This design was run with a modified .lib file in place of the original IHP SG13G2 PDK's. Gate delays, capacitances and power were changed (see the excerpt below), so these are not the results of the original IHP SG13G2. The PDK's .lef, .gds and wire RC files are unchanged.

==> src/rtl/loaded_counter_core.sv <==
// loaded_counter_core: loadable up/down counter with runtime step; define LOADED_COUNTER_SATURATE_EN for saturating arithmetic.
module loaded_counter_core #(
  parameter int COUNTER_WIDTH = 8
) (
  input  logic                     clk_i,
  input  logic                     rst_i,
  input  logic                     enable_i,
  input  logic                     direction_i,
  input  logic                     load_enable_i,
  input  logic [COUNTER_WIDTH-1:0] load_data_i,
  input  logic [COUNTER_WIDTH-1:0] increment_i,
  output logic [COUNTER_WIDTH-1:0] value_o,
  output logic                     wrap_o
);
  logic [COUNTER_WIDTH-1:0] value_q, value_d, step_value;
  logic [COUNTER_WIDTH:0]   step_res;
  logic                     wrap_q, wrap_d;
  always_comb begin
    // Extra top bit holds the carry of the add or the borrow of the subtract.
    step_res = direction_i ? {1'b0, value_q} + {1'b0, increment_i}
                           : {1'b0, value_q} - {1'b0, increment_i};
`ifdef LOADED_COUNTER_SATURATE_EN
    step_value = step_res[COUNTER_WIDTH] ? (direction_i ? '1 : '0) : step_res[COUNTER_WIDTH-1:0];
`else
    step_value = step_res[COUNTER_WIDTH-1:0];
`endif
    value_d = load_enable_i ? load_data_i : enable_i ? step_value : value_q;
    wrap_d  = !load_enable_i && enable_i && step_res[COUNTER_WIDTH];
  end
  always_ff @(posedge clk_i or posedge rst_i) begin
    if (rst_i) begin
      value_q <= '0;
      wrap_q  <= 1'b0;
    end else begin
      value_q <= value_d;
      wrap_q  <= wrap_d;
    end
  end
  assign value_o = value_q;
  assign wrap_o  = wrap_q;
endmodule

==> config.mk <==
export PLATFORM = ihp-sg13g2
export DESIGN_NAME = loaded_counter_core
export DESIGN_NICKNAME = d
export VERILOG_FILES = /design/src/rtl/loaded_counter_core.sv
export SDC_FILE = /design/constraint.sdc
export NUM_CORES = 1
export LEC_CHECK = 0
export BUFFER_PORTS_ARGS = -buffer_cell sg13g2_buf_2
export CAP_MARGIN = 40
export CORE_UTILIZATION = 40
export CTS_CLUSTER_DIAMETER = 50
export DETAILED_ROUTE_END_ITERATION = 12
export LIB_FILES = /design/modified/sg13g2_stdcell_typ_1p20V_25C.lib
export RECOVER_POWER = 100
export SLEW_MARGIN = 20
export SYNTH_ARGS = -nofsm -noshare
export SYNTH_HDL_FRONTEND = slang
export SYNTH_SLANG_ARGS = --single-unit
==> constraint.sdc <==
create_clock -name clk_i -period 1.4 [get_ports clk_i]
set_clock_uncertainty 0.2 [all_clocks]
set_input_delay 0.28 -clock clk_i [delete_from_list [all_inputs] [get_ports clk_i]]
set_output_delay 0.28 -clock clk_i [all_outputs]
set_load 0.05 [all_outputs]
==> ihp-sg13g2_excerpts/config.mk <==
# Excerpt of ihp-sg13g2/config.mk
# The design's config.mk overrides what is set with ?=.
export DONT_USE_CELLS += \
sg13g2_lgcp_1 \
sg13g2_sighold \
sg13g2_slgcp_1 \
sg13g2_dfrbp_2
export MIN_ROUTING_LAYER    ?= Metal2
export MAX_ROUTING_LAYER    ?= Metal5
==> ihp-sg13g2_excerpts/tech.lef <==
# Excerpt of ihp-sg13g2/lef/sg13g2_tech.lef
LAYER Metal1
  TYPE ROUTING ;
  DIRECTION HORIZONTAL ;
  PITCH 0.42 ;
  WIDTH 0.16 ;
END Metal1
LAYER Metal2
  TYPE ROUTING ;
  DIRECTION VERTICAL ;
  PITCH 0.48 ;
  WIDTH 0.20 ;
END Metal2
LAYER Metal3
  TYPE ROUTING ;
  DIRECTION HORIZONTAL ;
  PITCH 0.42 ;
  WIDTH 0.20 ;
END Metal3
LAYER Metal4
  TYPE ROUTING ;
  DIRECTION VERTICAL ;
  PITCH 0.48 ;
  WIDTH 0.20 ;
END Metal4
LAYER Metal5
  TYPE ROUTING ;
  DIRECTION HORIZONTAL ;
  PITCH 0.42 ;
  WIDTH 0.20 ;
END Metal5
# Excerpt of ihp-sg13g2/lef/sg13g2_stdcell.lef
SITE CoreSite
  CLASS CORE ;
  SIZE 0.48 BY 3.78 ;
END CoreSite
==> ihp-sg13g2_excerpts/setRC.tcl <==
# Excerpt of ihp-sg13g2/setRC.tcl
# Resistance in kohm and capacitance in pF, per um of wire. Final timing uses extracted values instead.
set_layer_rc -layer Metal2 -resistance 2.53519E-03 -capacitance 1.69121E-04
set_layer_rc -layer Metal3 -resistance 1.54329E-03 -capacitance 1.82832E-04
set_layer_rc -layer Metal4 -resistance 6.31424E-04 -capacitance 1.66454E-04
set_layer_rc -layer Metal5 -resistance 6.84051E-04 -capacitance 8.57431E-05
set_wire_rc -signal -resistance 2.07259E-03 -capacitance 1.73072E-04
set_wire_rc -clock -resistance 2.48603E-03 -capacitance 1.44812E-04
==> ihp-sg13g2_excerpts/modified/cells.lib <==
/* modified .lib (not the original values) */
/* Excerpt of the modified library that the flow read. It holds, for a selection of cell families,
   the type with the most instances after synthesis (run 1). It also covers part of the worst setup
   path after layout (run 1). Some of that path's arcs have their delay table, with only the index
   points near the path's slews and loads. Where several tables fit an arc's edges, the slowest sets
   its delay; tables that set no delay on this path are left out. The other tables are samples, cut
   to their first index points. Other cells, attributes and tables are omitted. */
/* /design/modified/sg13g2_stdcell_typ_1p20V_25C.lib (modified) */
library (sg13g2_stdcell_typ_1p20V_25C) {
  delay_model : table_lookup;
  capacitive_load_unit (1,pf);
  leakage_power_unit : "1pW";
  time_unit : "1ns";
  voltage_unit : "1V";
  nom_voltage : 1.2;
  power_lut_template (POWER_7x7ds1) {
    variable_1 : input_transition_time;
    variable_2 : total_output_net_capacitance;
  }
  lu_table_template (TIMING_DELAY_7x7ds1) {
    variable_1 : input_net_transition;
    variable_2 : total_output_net_capacitance;
  }
  power_lut_template (passive_POWER_7x1ds1) {
    variable_1 : input_transition_time;
  }
  cell (sg13g2_a221oi_1) {
    area : 14.5152;
    pin (Y) {
      direction : "output";
      function : "!((A1*A2)+(B1*B2)+C1)";
      max_capacitance : 0.3;
      timing () {
        related_pin : "B2";
        timing_sense : negative_unate;
        timing_type : combinational;
        when : "(A1 * !A2 * B1 * !C1)";
        cell_fall (TIMING_DELAY_7x7ds1) {
          index_1 ("0.0186, 0.0966");
          index_2 ("0.001, 0.0234");
          values ( \
            "0.0289343, 0.0838431", \
            "0.0464039, 0.10563" \
          );
        }
      }
    }
    pin (A1) {
      direction : "input";
      capacitance : 0.00272923;
    }
    pin (A2) {
      direction : "input";
      capacitance : 0.00276227;
    }
    pin (B1) {
      direction : "input";
      capacitance : 0.00269057;
    }
    pin (B2) {
      direction : "input";
      capacitance : 0.00277894;
    }
    pin (C1) {
      direction : "input";
      capacitance : 0.00262743;
    }
  }
  cell (sg13g2_a22oi_1) {
    area : 10.8486;
    cell_leakage_power : 183.302;
    pin (Y) {
      direction : "output";
      function : "!((A1*A2)+(B1*B2))";
      max_capacitance : 0.3;
    }
    pin (A1) {
      direction : "input";
      capacitance : 0.00285532;
    }
    pin (A2) {
      direction : "input";
      capacitance : 0.00284803;
    }
    pin (B1) {
      direction : "input";
      capacitance : 0.00279484;
    }
    pin (B2) {
      direction : "input";
      capacitance : 0.00277416;
    }
  }
  cell (sg13g2_and2_1) {
    area : 9.072;
    cell_leakage_power : 176.141;
    pin (X) {
      direction : "output";
      function : "(A*B)";
      max_capacitance : 0.3;
      timing () {
        related_pin : "A";
        timing_sense : positive_unate;
        timing_type : combinational;
        cell_rise (TIMING_DELAY_7x7ds1) {
          index_1 ("0.0186, 0.0966");
          index_2 ("0.001, 0.0234, 0.039");
          values ( \
            "0.0576788, 0.117521, 0.155543", \
            "0.0856839, 0.146373, 0.184329" \
          );
        }
      }
    }
    pin (A) {
      direction : "input";
      capacitance : 0.00261884;
    }
    pin (B) {
      direction : "input";
      capacitance : 0.0026122;
    }
  }
  cell (sg13g2_buf_2) {
    area : 9.072;
    pin (X) {
      direction : "output";
      function : "A";
      max_capacitance : 0.6;
      timing () {
        related_pin : "A";
        timing_sense : positive_unate;
        timing_type : combinational;
        cell_fall (TIMING_DELAY_7x7ds1) {
          index_1 ("0.0186, 0.0966, 0.174");
          index_2 ("0.001, 0.0468, 0.078");
          values ( \
            "0.053722, 0.10786, 0.138781", \
            "0.0856493, 0.140931, 0.171927", \
            "0.10664, 0.163598, 0.194729" \
          );
        }
      }
    }
    pin (A) {
      direction : "input";
      capacitance : 0.00230495;
    }
  }
  cell (sg13g2_buf_8) {
    area : 23.5872;
    cell_leakage_power : 914.351;
    pin (X) {
      direction : "output";
      function : "A";
      max_capacitance : 2.4;
    }
    pin (A) {
      direction : "input";
      capacitance : 0.00753789;
    }
  }
  cell (sg13g2_dfrbpq_1) {
    area : 48.9888;
    cell_leakage_power : 975.086;
    pin (Q) {
      direction : "output";
      function : "IQ";
      max_capacitance : 0.3;
      timing () {
        related_pin : "CLK";
        timing_sense : non_unate;
        timing_type : rising_edge;
        cell_rise (TIMING_DELAY_7x7ds1) {
          index_1 ("0.0186, 0.0966, 0.174");
          index_2 ("0.001, 0.0234, 0.039");
          values ( \
            "0.0984766, 0.13958, 0.166869", \
            "0.122146, 0.163612, 0.190974", \
            "0.138318, 0.179707, 0.207063" \
          );
        }
      }
    }
    pin (CLK) {
      direction : "input";
      capacitance : 0.00307434;
      internal_power () {
        rise_power (passive_POWER_7x1ds1) {
          index_1 ("0.0186, 0.0966");
          values ( \
            "0.0138085, 0.0133256" \
          );
        }
      }
    }
    pin (D) {
      direction : "input";
      capacitance : 0.00157578;
    }
    pin (RESET_B) {
      direction : "input";
      capacitance : 0.00564619;
    }
    ff (IQ,IQN) {
      clear : "RESET_B'";
      clocked_on : "CLK";
      next_state : "D";
    }
  }
  cell (sg13g2_inv_1) {
    area : 5.4432;
    cell_leakage_power : 78.754;
    pin (Y) {
      direction : "output";
      function : "!(A)";
      max_capacitance : 0.3;
      timing () {
        related_pin : "A";
        timing_sense : negative_unate;
        timing_type : combinational;
        cell_rise (TIMING_DELAY_7x7ds1) {
          index_1 ("0.0186, 0.0966");
          index_2 ("0.001, 0.0234");
          values ( \
            "0.0117219, 0.0483912", \
            "0.022705, 0.072606" \
          );
        }
      }
    }
    pin (A) {
      direction : "input";
      capacitance : 0.00312552;
    }
  }
  cell (sg13g2_mux2_1) {
    area : 18.144;
    cell_leakage_power : 465.581;
    pin (X) {
      direction : "output";
      function : "(!S*A0)+(S*A1)";
      max_capacitance : 0.3;
      timing () {
        related_pin : "S";
        timing_sense : positive_unate;
        timing_type : combinational;
        when : "(!A0 * A1)";
        cell_fall (TIMING_DELAY_7x7ds1) {
          index_1 ("0.0186, 0.0966");
          index_2 ("0.001, 0.0234, 0.039");
          values ( \
            "0.076844, 0.123613, 0.149232", \
            "0.0984912, 0.145422, 0.171305" \
          );
        }
      }
    }
    pin (A0) {
      direction : "input";
      capacitance : 0.00264152;
    }
    pin (A1) {
      direction : "input";
      capacitance : 0.00274038;
    }
    pin (S) {
      direction : "input";
      capacitance : 0.00479779;
    }
  }
  cell (sg13g2_nand2_1) {
    area : 7.2576;
    cell_leakage_power : 126.743;
    pin (Y) {
      direction : "output";
      function : "!(A*B)";
      max_capacitance : 0.3;
      timing () {
        related_pin : "A";
        timing_sense : negative_unate;
        timing_type : combinational;
        cell_fall (TIMING_DELAY_7x7ds1) {
          index_1 ("0.0966, 0.174");
          index_2 ("0.001, 0.0234");
          values ( \
            "0.040757, 0.127511", \
            "0.050645, 0.154922" \
          );
        }
      }
      internal_power () {
        related_pin : "B";
        rise_power (POWER_7x7ds1) {
          index_1 ("0.0186, 0.0966, 0.174");
          index_2 ("0.001, 0.0234, 0.039");
          values ( \
            "0.00210997, 0.00226955, 0.00224286", \
            "0.00194495, 0.00212231, 0.00212793", \
            "0.00207079, 0.0020556, 0.00209574" \
          );
        }
      }
    }
    pin (A) {
      direction : "input";
      capacitance : 0.00323224;
    }
    pin (B) {
      direction : "input";
      capacitance : 0.00333549;
    }
  }
  cell (sg13g2_nand4_1) {
    area : 10.8864;
    pin (Y) {
      direction : "output";
      function : "!(A*B*C*D)";
      max_capacitance : 0.3;
      timing () {
        related_pin : "A";
        timing_sense : negative_unate;
        timing_type : combinational;
        cell_fall (TIMING_DELAY_7x7ds1) {
          index_1 ("0.0186, 0.0966");
          index_2 ("0.001, 0.0234");
          values ( \
            "0.0439995, 0.181882", \
            "0.0641285, 0.207516" \
          );
        }
      }
    }
    pin (A) {
      direction : "input";
      capacitance : 0.00321555;
    }
    pin (B) {
      direction : "input";
      capacitance : 0.00337158;
    }
    pin (C) {
      direction : "input";
      capacitance : 0.00339256;
    }
    pin (D) {
      direction : "input";
      capacitance : 0.00335926;
    }
  }
  cell (sg13g2_nor2_1) {
    area : 7.2576;
    cell_leakage_power : 114.434;
    pin (Y) {
      direction : "output";
      function : "!(A+B)";
      max_capacitance : 0.3;
    }
    pin (A) {
      direction : "input";
      capacitance : 0.00246295;
    }
    pin (B) {
      direction : "input";
      capacitance : 0.00236444;
    }
  }
  cell (sg13g2_nor2b_1) {
    area : 9.072;
    pin (Y) {
      direction : "output";
      function : "!(A+!B_N)";
      max_capacitance : 0.3;
      timing () {
        related_pin : "B_N";
        timing_sense : positive_unate;
        timing_type : combinational;
        cell_rise (TIMING_DELAY_7x7ds1) {
          index_1 ("0.0966, 0.174");
          index_2 ("0.001, 0.0234");
          values ( \
            "0.0769632, 0.172999", \
            "0.092702, 0.18887" \
          );
        }
      }
    }
    pin (A) {
      direction : "input";
      capacitance : 0.00236802;
    }
    pin (B_N) {
      direction : "input";
      capacitance : 0.0018354;
    }
  }
  cell (sg13g2_o21ai_1) {
    area : 9.072;
    cell_leakage_power : 276.075;
    pin (Y) {
      direction : "output";
      function : "!((A1+A2)*B1)";
      max_capacitance : 0.3;
      timing () {
        related_pin : "A1";
        timing_sense : negative_unate;
        timing_type : combinational;
        cell_rise (TIMING_DELAY_7x7ds1) {
          index_1 ("0.0186, 0.0966");
          index_2 ("0.001, 0.0234, 0.039");
          values ( \
            "0.0608258, 0.203501, 0.301195", \
            "0.086767, 0.232989, 0.330942" \
          );
        }
      }
    }
    pin (A1) {
      direction : "input";
      capacitance : 0.00407958;
    }
    pin (A2) {
      direction : "input";
      capacitance : 0.00404213;
    }
    pin (B1) {
      direction : "input";
      capacitance : 0.00388365;
    }
  }
  cell (sg13g2_or2_1) {
    area : 9.072;
    cell_leakage_power : 150.512;
    pin (X) {
      direction : "output";
      function : "(A+B)";
      max_capacitance : 0.3;
      timing () {
        related_pin : "A";
        timing_sense : positive_unate;
        timing_type : combinational;
        cell_rise (TIMING_DELAY_7x7ds1) {
          index_1 ("0.0186, 0.0966, 0.174");
          index_2 ("0.001, 0.0234");
          values ( \
            "0.0394567, 0.0856387", \
            "0.0654713, 0.11202", \
            "0.0822479, 0.129405" \
          );
        }
      }
    }
    pin (A) {
      direction : "input";
      capacitance : 0.00192563;
    }
    pin (B) {
      direction : "input";
      capacitance : 0.00179175;
    }
  }
  cell (sg13g2_xnor2_1) {
    area : 14.5152;
    cell_leakage_power : 333.052;
    pin (Y) {
      direction : "output";
      function : "!(A^B)";
      max_capacitance : 0.3;
      timing () {
        related_pin : "A";
        timing_sense : non_unate;
        timing_type : combinational;
        cell_rise (TIMING_DELAY_7x7ds1) {
          index_1 ("0.0186, 0.0966");
          index_2 ("0.001, 0.0234, 0.039");
          values ( \
            "0.0331816, 0.113713, 0.168572", \
            "0.0499821, 0.133336, 0.188416" \
          );
        }
      }
      internal_power () {
        related_pin : "B";
        rise_power (POWER_7x7ds1) {
          index_1 ("0.0186, 0.0966, 0.174");
          index_2 ("0.001, 0.0234, 0.039");
          values ( \
            "0.00692055, 0.00689179, 0.00673478", \
            "0.0066272, 0.00676435, 0.00673102", \
            "0.00663205, 0.00677648, 0.00672864" \
          );
        }
      }
    }
    pin (A) {
      direction : "input";
      capacitance : 0.00635262;
    }
    pin (B) {
      direction : "input";
      capacitance : 0.00574979;
    }
  }
}
# results with the modified .lib
After elaboration in Yosys (flattened, before gate mapping)
Cells that the tools add are included.
Widths: inputs -> output; s select.
{ "totals": {"reg_bits": 9, "output_inout_bits": 9, "inputBits": 21, "wordCells": 11} }
{ "op_classes": {"mux": 3, "n_addsub": 2, "n_reduce_logical": 4} }
{ "ops": {"columns": ["cell", "n"], "rows": [
  ["$mux 8", 2],
  ["$add 8x8->9", 1],
  ["$mux 9", 1],
  ["$sub 8x8->9", 1],
  ["$logic_and 1x1->1", 2],
  ["$reduce_bool 2->1", 1],
  ["$logic_not 1->1", 1]
]} }

Longest topological paths before layout
Gate-level depths: netlist (run 1).
{ "depth": {"depth_word": 4, "ltp_mapped": 11, "mapped_depth_nobuf": 8} }

Worst setup path before layout (run 1)
Ideal clock, no wire load.
{ "synth_timing": {"path_type": "input-to-reg", "startpoint": "in increment_i[0]", "endpoint": "reg value_q[7] (netlist: value_o[7])", "path_stages": 10, "n_path_buf": 2, "path_slack_ns": 0.051, "arrival_time_ns": 1.075, "t_required_ns": 1.126, "setup_time_ns": 0.074, "path_cell_list": "buf_8 -> nor4_2 -> and2_1 -> mux2_2 -> a221oi_1 -> nor2b_1 -> a221oi_1 -> buf_4 -> mux2_2 -> nand4_1"} }
{ "synth_between": {"elab_chain_cells": 4, "word_cells_on_any_way": 5, "classes_between": "add/sub: 2; mux: 3"} }
{ "synth_rtl": {"columns": ["element", "line_no", "source"], "rows": [
  ["start, declared", "11", "input logic [COUNTER_WIDTH-1:0] increment_i,"],
  ["$sub 8x8->9 or $add 8x8->9 (tied branches)", "21, 20", null],
  ["$mux 9 *", "20", "step_res = direction_i ? {1'b0, value_q} + {1'b0, increment_i}"],
  ["$mux 8 * (2 in a row)", "27", "value_d = load_enable_i ? load_data_i : enable_i ? step_value : value_q;"],
  ["end signal, assigned", "35", "value_q <= value_d;"],
  ["end, declared", "15", "logic [COUNTER_WIDTH-1:0] value_q, value_d, step_value;"]
]} }
Mark *: on every way between the ends. The rest lies on a longest branch, timed or not. The select of a mux whose other input is x is not followed.
A chain may end at the register's enable or synchronous reset.

Worst setup path in the final report (run 1)
Ends and elaborated chain as after synthesis.

The excerpt's cells in the synthesized netlist (run 1)
{ "synth_cell_usage": {"columns": ["cell", "n", "area_um2"], "rows": [
  ["nand2_1", 23, 166.9],
  ["nor2_1", 17, 123.4],
  ["o21ai_1", 14, 127.0],
  ["xnor2_1", 10, 145.2],
  ["dfrbpq_1", 9, 440.9],
  ["inv_1", 8, 43.5],
  ["a22oi_1", 7, 75.9],
  ["and2_1", 7, 63.5],
  ["buf_8", 6, 141.5],
  ["nand4_1", 6, 65.3],
  ["nor2b_1", 5, 45.4],
  ["a221oi_1", 4, 58.1],
  ["mux2_1", 3, 54.4],
  ["or2_1", 2, 18.1],
  ["other types (16)", 44, 520.7],
  ["total", 165, 2089.9]
]} }

Cell delays on the worst setup path of the routed design (run 1)
With extracted wires. A load is pins plus wire; the timer also models wire resistance, so a delay can differ from the table's value at that load.
{ "layout_launch": {"path_type": "input-to-reg", "input_arrival_ns": 0.2800} }
{ "layout_path_arcs": {"columns": ["cell", "arc", "edges", "input_wire_delay_ns", "input_slew_ns", "fanout", "load_cap_pF", "arc_delay_ns"], "rows": [
  ["buf_2", "A->X", "fall->fall", 0.0000, 0.0001, 7, 0.0246, 0.0737],
  ["nor4_2", "A->Y", "fall->rise", 0.0001, 0.0430, 5, 0.0195, 0.1679],
  ["nand2_1", "A->Y", "rise->fall", 0.0003, 0.1574, 1, 0.0064, 0.0730],
  ["mux2_1", "S->X", "fall->fall", 0.0000, 0.0536, 1, 0.0041, 0.0931],
  ["a221oi_1", "A2->Y", "fall->rise", 0.0000, 0.0271, 2, 0.0095, 0.1147],
  ["nor2b_1", "B_N->Y", "rise->rise", 0.0001, 0.1057, 1, 0.0039, 0.0912],
  ["a221oi_1", "B2->Y", "rise->fall", 0.0000, 0.0375, 1, 0.0032, 0.0385],
  ["buf_2", "A->X", "fall->fall", 0.0000, 0.0429, 6, 0.0260, 0.0932],
  ["mux2_2", "S->X", "fall->rise", 0.0004, 0.0457, 1, 0.0051, 0.1038],
  ["nand4_1", "A->Y", "rise->fall", 0.0000, 0.0234, 1, 0.0035, 0.0609]
]} }
{ "layout_path_end": {"arrival_time_ns": 1.1911, "t_required_ns": 1.2682, "path_slack_ns": 0.0771} }

# results with the modified .lib
==> flow_metrics.tcl, run 1 <==
set metrics [dict create \
    crit_buf_inv 2 \
    rsz0062_at_grt "yes" \
    status "finished, final reports clean" \
    gp_congestion 0.475 \
    slowest_delay_ps 170 \
    coreArea_um2 4900 \
    antenna_found_initial 0 \
    power_density_nw_per_um2 515 \
    grt_remaining_overflow 0 \
    synth.cell_area_um2 2090 \
    synth.area.top_cells "dfrbpq_1 21%, nand2_1 8.0%, xnor2_1 6.9%, buf_8 6.8%, o21ai_1 6.1%" \
    cts-root-buf "buf_4" \
    synth_top_area_frac 0.211 \
    crit_slowest_cell "nor4_2" \
    synth_mux_area_frac 0.0451 \
    grt_max_degree 9 \
    relSlewSlack 0.912 \
    synthToLayoutAreaGrowth_pct 20.0 \
    pin_count 30 \
    netlist-cell-type-count 30 \
    via_per_inst 5.78 \
    place_ws_ps -95.5 \
    irDropWorstVdd_mv 6.22 \
    leakage_nw 247 \
    max-cap-violations 0 \
    cts_resized 0 \
    synth_comb_area_leader "simple AND/OR/NAND/NOR gates" \
    crit_type "in2reg" \
    holdWs_ps 55.9 \
    io_buffers 29 \
    totalWireLength_um 4570 \
    antenna_left 0 \
    drc 0 \
    post-synth-top-count-cell "nand2_1" \
    cp-end-kind "flop" \
    min_path_type "reg2reg" \
    htree_levels 1 \
    dpl.hpwl_um 3830 \
    path_max_fanout 7 \
    cts_tree "built" \
    avgRoutedWirePerCell_um 20.0 \
    track_usage 0.0568 \
    firstDrtPassIters 4 \
    period_share 0.945 \
    cts_num_sinks 9 \
    cp.arrival_ps 1190 \
    grt_pass1_wl_um 7330 \
    min_period_ps 1320 \
    dr.first_iter.drc_count 66 \
    die_area_um2 11500 \
    antenna_cells 0 \
    yosys.area_share.simple 0.356 \
    cp_cell_sequence "buf_2, nor4_2, nand2_1, mux2_1, a221oi_1, nor2b_1, a221oi_1, buf_2, mux2_2, nand4_1" \
    synth_top_cell_by_area "dfrbpq_1" \
    finalHoldViolCount 0 \
    synth_xor_xnor_area_share 0.111 \
    yosysSeqAreaShare 0.211 \
    cp_top_family "simple AND/OR/NAND/NOR gates" \
    synth_warnings 1 \
    well_tap_count 0 \
    finalSetupViolations 0 \
    drive_gt1_frac 0.145 \
    syn_area_per_cell_um2 12.7 \
    cp-start-kind "input port" \
    syn_nets 186 \
    drv_fanout 0 \
    drv_slew 0 \
    synthCells 165 \
    tightestPinTransition_ps 221 \
    yosys-top-cells-count "23 x nand2_1, 17 x nor2_1, 14 x o21ai_1" \
    clock.fmax_ghz 0.756 \
    cts_buffers 3 \
    clkTransAtPathRegs_ps 40 \
    grt_pass1_vias 1295 \
    clock_path_buffers 2 \
    fin_ws_ps 77.1 \
    synth-seq-cells 9 \
    cp_data_required_time_ps 1270 \
    die_x_um 107 \
    placementRows 18 \
    ys.flop_type "dfrbpq_1" \
    clock_latency_ps 140 \
    die_height_um 107 \
    synth_compound_area_frac 0.171 \
    via_count 1317 \
    start_util 0.427 \
    fin_nets 250 \
]
==> routing by layer <==
metal   vias to the layer above  GRT usage  routed length [um]
Metal5                        -          0                   0
Metal4                        0          0                 154
Metal3                       35     0.0892                1980
Metal2                      575      0.145                2430
Metal1                      707          -                   -
==> path summary, 6_finish.rpt <==
check	slack, ps	depth (start not counted)	end	startpoint
max	80	10	value_o[7]	increment_i[0]
min	60	2	value_o[3]	value_o[3]
max reg2reg	200	7	value_o[6]	value_o[0]
max in group asynchronous	670	3	value_o[0]	rst_i
min reg2reg	60	2	value_o[3]	value_o[3]
min in group asynchronous	80	2	wrap_o	rst_i
==> through the flow <==
step	power, mW	utilization	instance area [um2]	TNS (ps)	cells
4_1_cts	1.30	0.509	2490	0	224
5_1_grt	1.37	0.512	2510	-15.2	228
3_5_place_dp	1.10	0.497	2430	-267	220
2_1_floorplan	0.939	-	2090	0	165
3_3_place_gp	1.08	0.497	2430	-113	220
6_report	1.29	0.512	2510	0	228
==> cell families after synthesis <==
kind of cell	after synthesis
flops	9
simple gates	84
compound gates	34
mux	5
buf+inv	17
xor+xnor	16
==> tightest hold or removal path, cell delays in order (launching register included) <==
cell,delay [ps]
dfrbpq_1,130
xor2_1,60
o21ai_1,50
==> registers in the layout, indices dropped and copies added, names as in the netlist <==
register,count
wrap_o,1
value_o,8
==> cell type report <==
type,instances,area (um2)
fillers,317,2390
multi-input cells,139,1430
repair buffers,68,537
flip-flops and latches,9,441
clock buffers,4,58.1
inverters,8,43.5
==> report_power, final <==
part | total [mW] | internal, mW | switching (mW)
Clock | 0.193 | 0.129 | 0.0640
Sequential | 0.560 | 0.515 | 0.0455
Combinational | 0.539 | 0.223 | 0.316
==> cell usage in the layout (no fill, tap or decap), drive strengths merged, types with 5 or more instances in the layout <==
cell and count:
a21oi 5, a22oi 7, and2 7, buf 72, dfrbpq 9, inv 8
mux2 5, nand2 23, nand3 7, nand4 6, nor2 17, nor2b 5
nor3 6, o21ai 14, xnor2 10, xor2 6
==> timing repair <==
action	in CTS	in global routing
setup endpoints to repair	0	3
setup buffers	0	4
hold endpoints to repair	0	0
hold buffers	0	0
Note: power is estimated with default switching activity, not from simulation.
==> run 2: changes to the inputs <==
--- a/config.mk
+++ b/config.mk
@@ -13,4 +13,5 @@
 export LIB_FILES = /design/modified/sg13g2_stdcell_typ_1p20V_25C.lib
 export RECOVER_POWER = 100
+export SKIP_LAST_GASP = 1
 export SLEW_MARGIN = 20
 export SYNTH_ARGS = -nofsm -noshare
==> constraint.sdc (replaced) <==
create_clock -name clk_i -period 1.4 [get_ports clk_i]
set_clock_uncertainty 0.2 [all_clocks]
set_input_delay 0.14 -clock clk_i [delete_from_list [all_inputs] [get_ports clk_i]]
set_output_delay 0.14 -clock clk_i [all_outputs]
set_load 0.05 [all_outputs]
# results with the modified .lib
==> flow_metrics.tcl, run 2 (synthesis gave the netlist of run 1 again) <==
set metrics [dict create \
    status "finished, final reports clean" \
    well_tap_count 0 \
    drc 0 \
    largest_reg_flops 8 \
    min_period_ps 1260 \
    power_density_nw_per_um2 510 \
    die_area_um2 11500 \
    clock.fmax_ghz 0.794 \
    startpoint "value_o[1]" \
    slowest_delay_ps 210 \
    synthToLayoutAreaGrowth_pct 17.8 \
    cts_tree "built" \
    avgRoutedWirePerCell_um 20.3 \
    grt_max_degree 9 \
    via_count 1230 \
    cp-start-kind "flop" \
    totalWireLength_um 4240 \
    cp.arrival_ps 1130 \
    crit_slowest_cell "a221oi_1" \
    finalNonFillerCells 209 \
    tightestPinTransition_ps 239 \
    grt_remaining_overflow 0 \
    cts-root-buf "buf_4" \
    nFillCells 302 \
    finalSetupViolations 0 \
    finalHoldViolCount 0 \
    clock_latency_ps 140 \
    path_max_fanout 6 \
    cts_buffers 3 \
    endpoint "value_o[7]" \
    grt_pass1_vias 1243 \
    cp_top_family "simple AND/OR/NAND/NOR gates" \
    rsz0062_at_grt "no" \
    max-cap-violations 0 \
    rr_endpoint "value_o[7]" \
    rr_worst_depth 8 \
    track_usage 0.0543 \
    cts_resized 0 \
    htree_levels 1 \
    fin_util 0.503 \
    fin_nets 231 \
    cp_common_cell "nand4_1" \
    die_x_um 107 \
    cts_num_sinks 9 \
    drv_fanout 0 \
    place_inst 194 \
    dpl.hpwl_um 3500 \
    start_util 0.427 \
    gp_congestion 0.477 \
    crit_buf_inv 0 \
    fin_ws_ps 141 \
    clkTransAtPathRegs_ps 40 \
    dr.first_iter.drc_count 72 \
    leakage_nw 256 \
    io_buffers 29 \
    r2r_start "value_o[1]" \
    antenna_left 0 \
    pin_count 30 \
    drive_gt1_frac 0.139 \
    cp-end-kind "flop" \
    clock_path_buffers 2 \
    die_height_um 107 \
    cp_cell_sequence "and2_1, o21ai_1, nand4_1, and4_1, nor2_1, a221oi_1, mux2_2, nand4_1" \
    place_ws_ps 21.8 \
    coreArea_um2 4900 \
    firstDrtPassIters 4 \
    relSlewSlack 0.905 \
    grt_pass1_wl_um 7100 \
    via_per_inst 5.89 \
    drv_slew 0 \
    post-cts-setup-buffers 0 \
    reg2reg_slack_ps 140 \
    antenna_cells 0 \
    final_common_cell "nand2_1" \
    cp_data_required_time_ps 1270 \
    irDropWorstVdd_mv 4.44 \
    min_path_type "in2reg" \
    antenna_found_initial 0 \
    tns_ps 0 \
    placementRows 18 \
    crit_type "reg2reg" \
    period_share 0.899 \
    mostFrequentLayoutCells "23 x nand2_1, 20 x buf_2, 18 x buf_1, 17 x nor2_1, 14 x o21ai_1" \
    critical_path_depth 8 \
]
==> run 2: cell count changes in the layout (fill, tap and decap cells not counted) <==
| cell | previous run | this run |
|---|---|---|
| buf_1 | 44 | 18 |
| dlygate4sd3_1 | 0 | 11 |
| buf_2 | 24 | 20 |
==> run 2: power breakdown <==
group | switching [mW] | internal, mW
Clock | 0.0653 | 0.129
Combinational | 0.303 | 0.200
Sequential | 0.0435 | 0.515
Total | 0.412 | 0.844
==> run 2: worst min path at each step <==
stage	startpoint	end	slack, ps	depth (start not counted)
global route	enable_i	value_o[2]	40	4
CTS	enable_i	value_o[2]	30	4
finish	enable_i	value_o[2]	20	4
floorplan	load_data_i[2]	value_o[2]	20	2
global placement	value_o[4]	value_o[4]	50	2
detailed placement	value_o[4]	value_o[4]	50	2
==> run 2: area by class of cell <==
class	instances	area [um2]	area share
multi-input combinational	139	1430	0.580
timing repair buffer	49	492	0.200
sequential	9	441	0.179
clock buffer	4	58.1	0.0236
inverter	8	43.5	0.0177
==> run 2: worst min-delay path, delay by kind of cell <==
kind                   cells  cell delay [ps]
buffers and inverters      1               70
XOR/XNOR                   1               50
AND/OR/NAND/NOR            1               40
AO/OA/AOI/OAI              1               40
==> run 2: timing repair <==
item                                   4_1_cts  5_1_grt
endpoints found under the hold margin       11        0
setup endpoints to repair                    0        0
hold buffers                                11        0
==> run 2: metrics by stage <==
| step | area (um2) | power, mW | hold slack, ps |
|---|---|---|---|
| after global placement | 2240 | 1.03 | 45.7 |
| final | 2460 | 1.26 | 23.4 |
| after CTS | 2480 | 1.27 | 29.6 |
| after detailed placement | 2240 | 1.05 | 53.8 |
| after global routing | 2460 | 1.33 | 42.1 |
| after floorplan | 2090 | 0.939 | 16.5 |
==> run 2: per-layer routing <==
layer,track usage,up-vias,wire length (um)
Metal5,0,-,0
Metal2,0.140,545,2310
Metal3,0.0840,17,1860
Metal1,-,668,-
Metal4,0,0,73
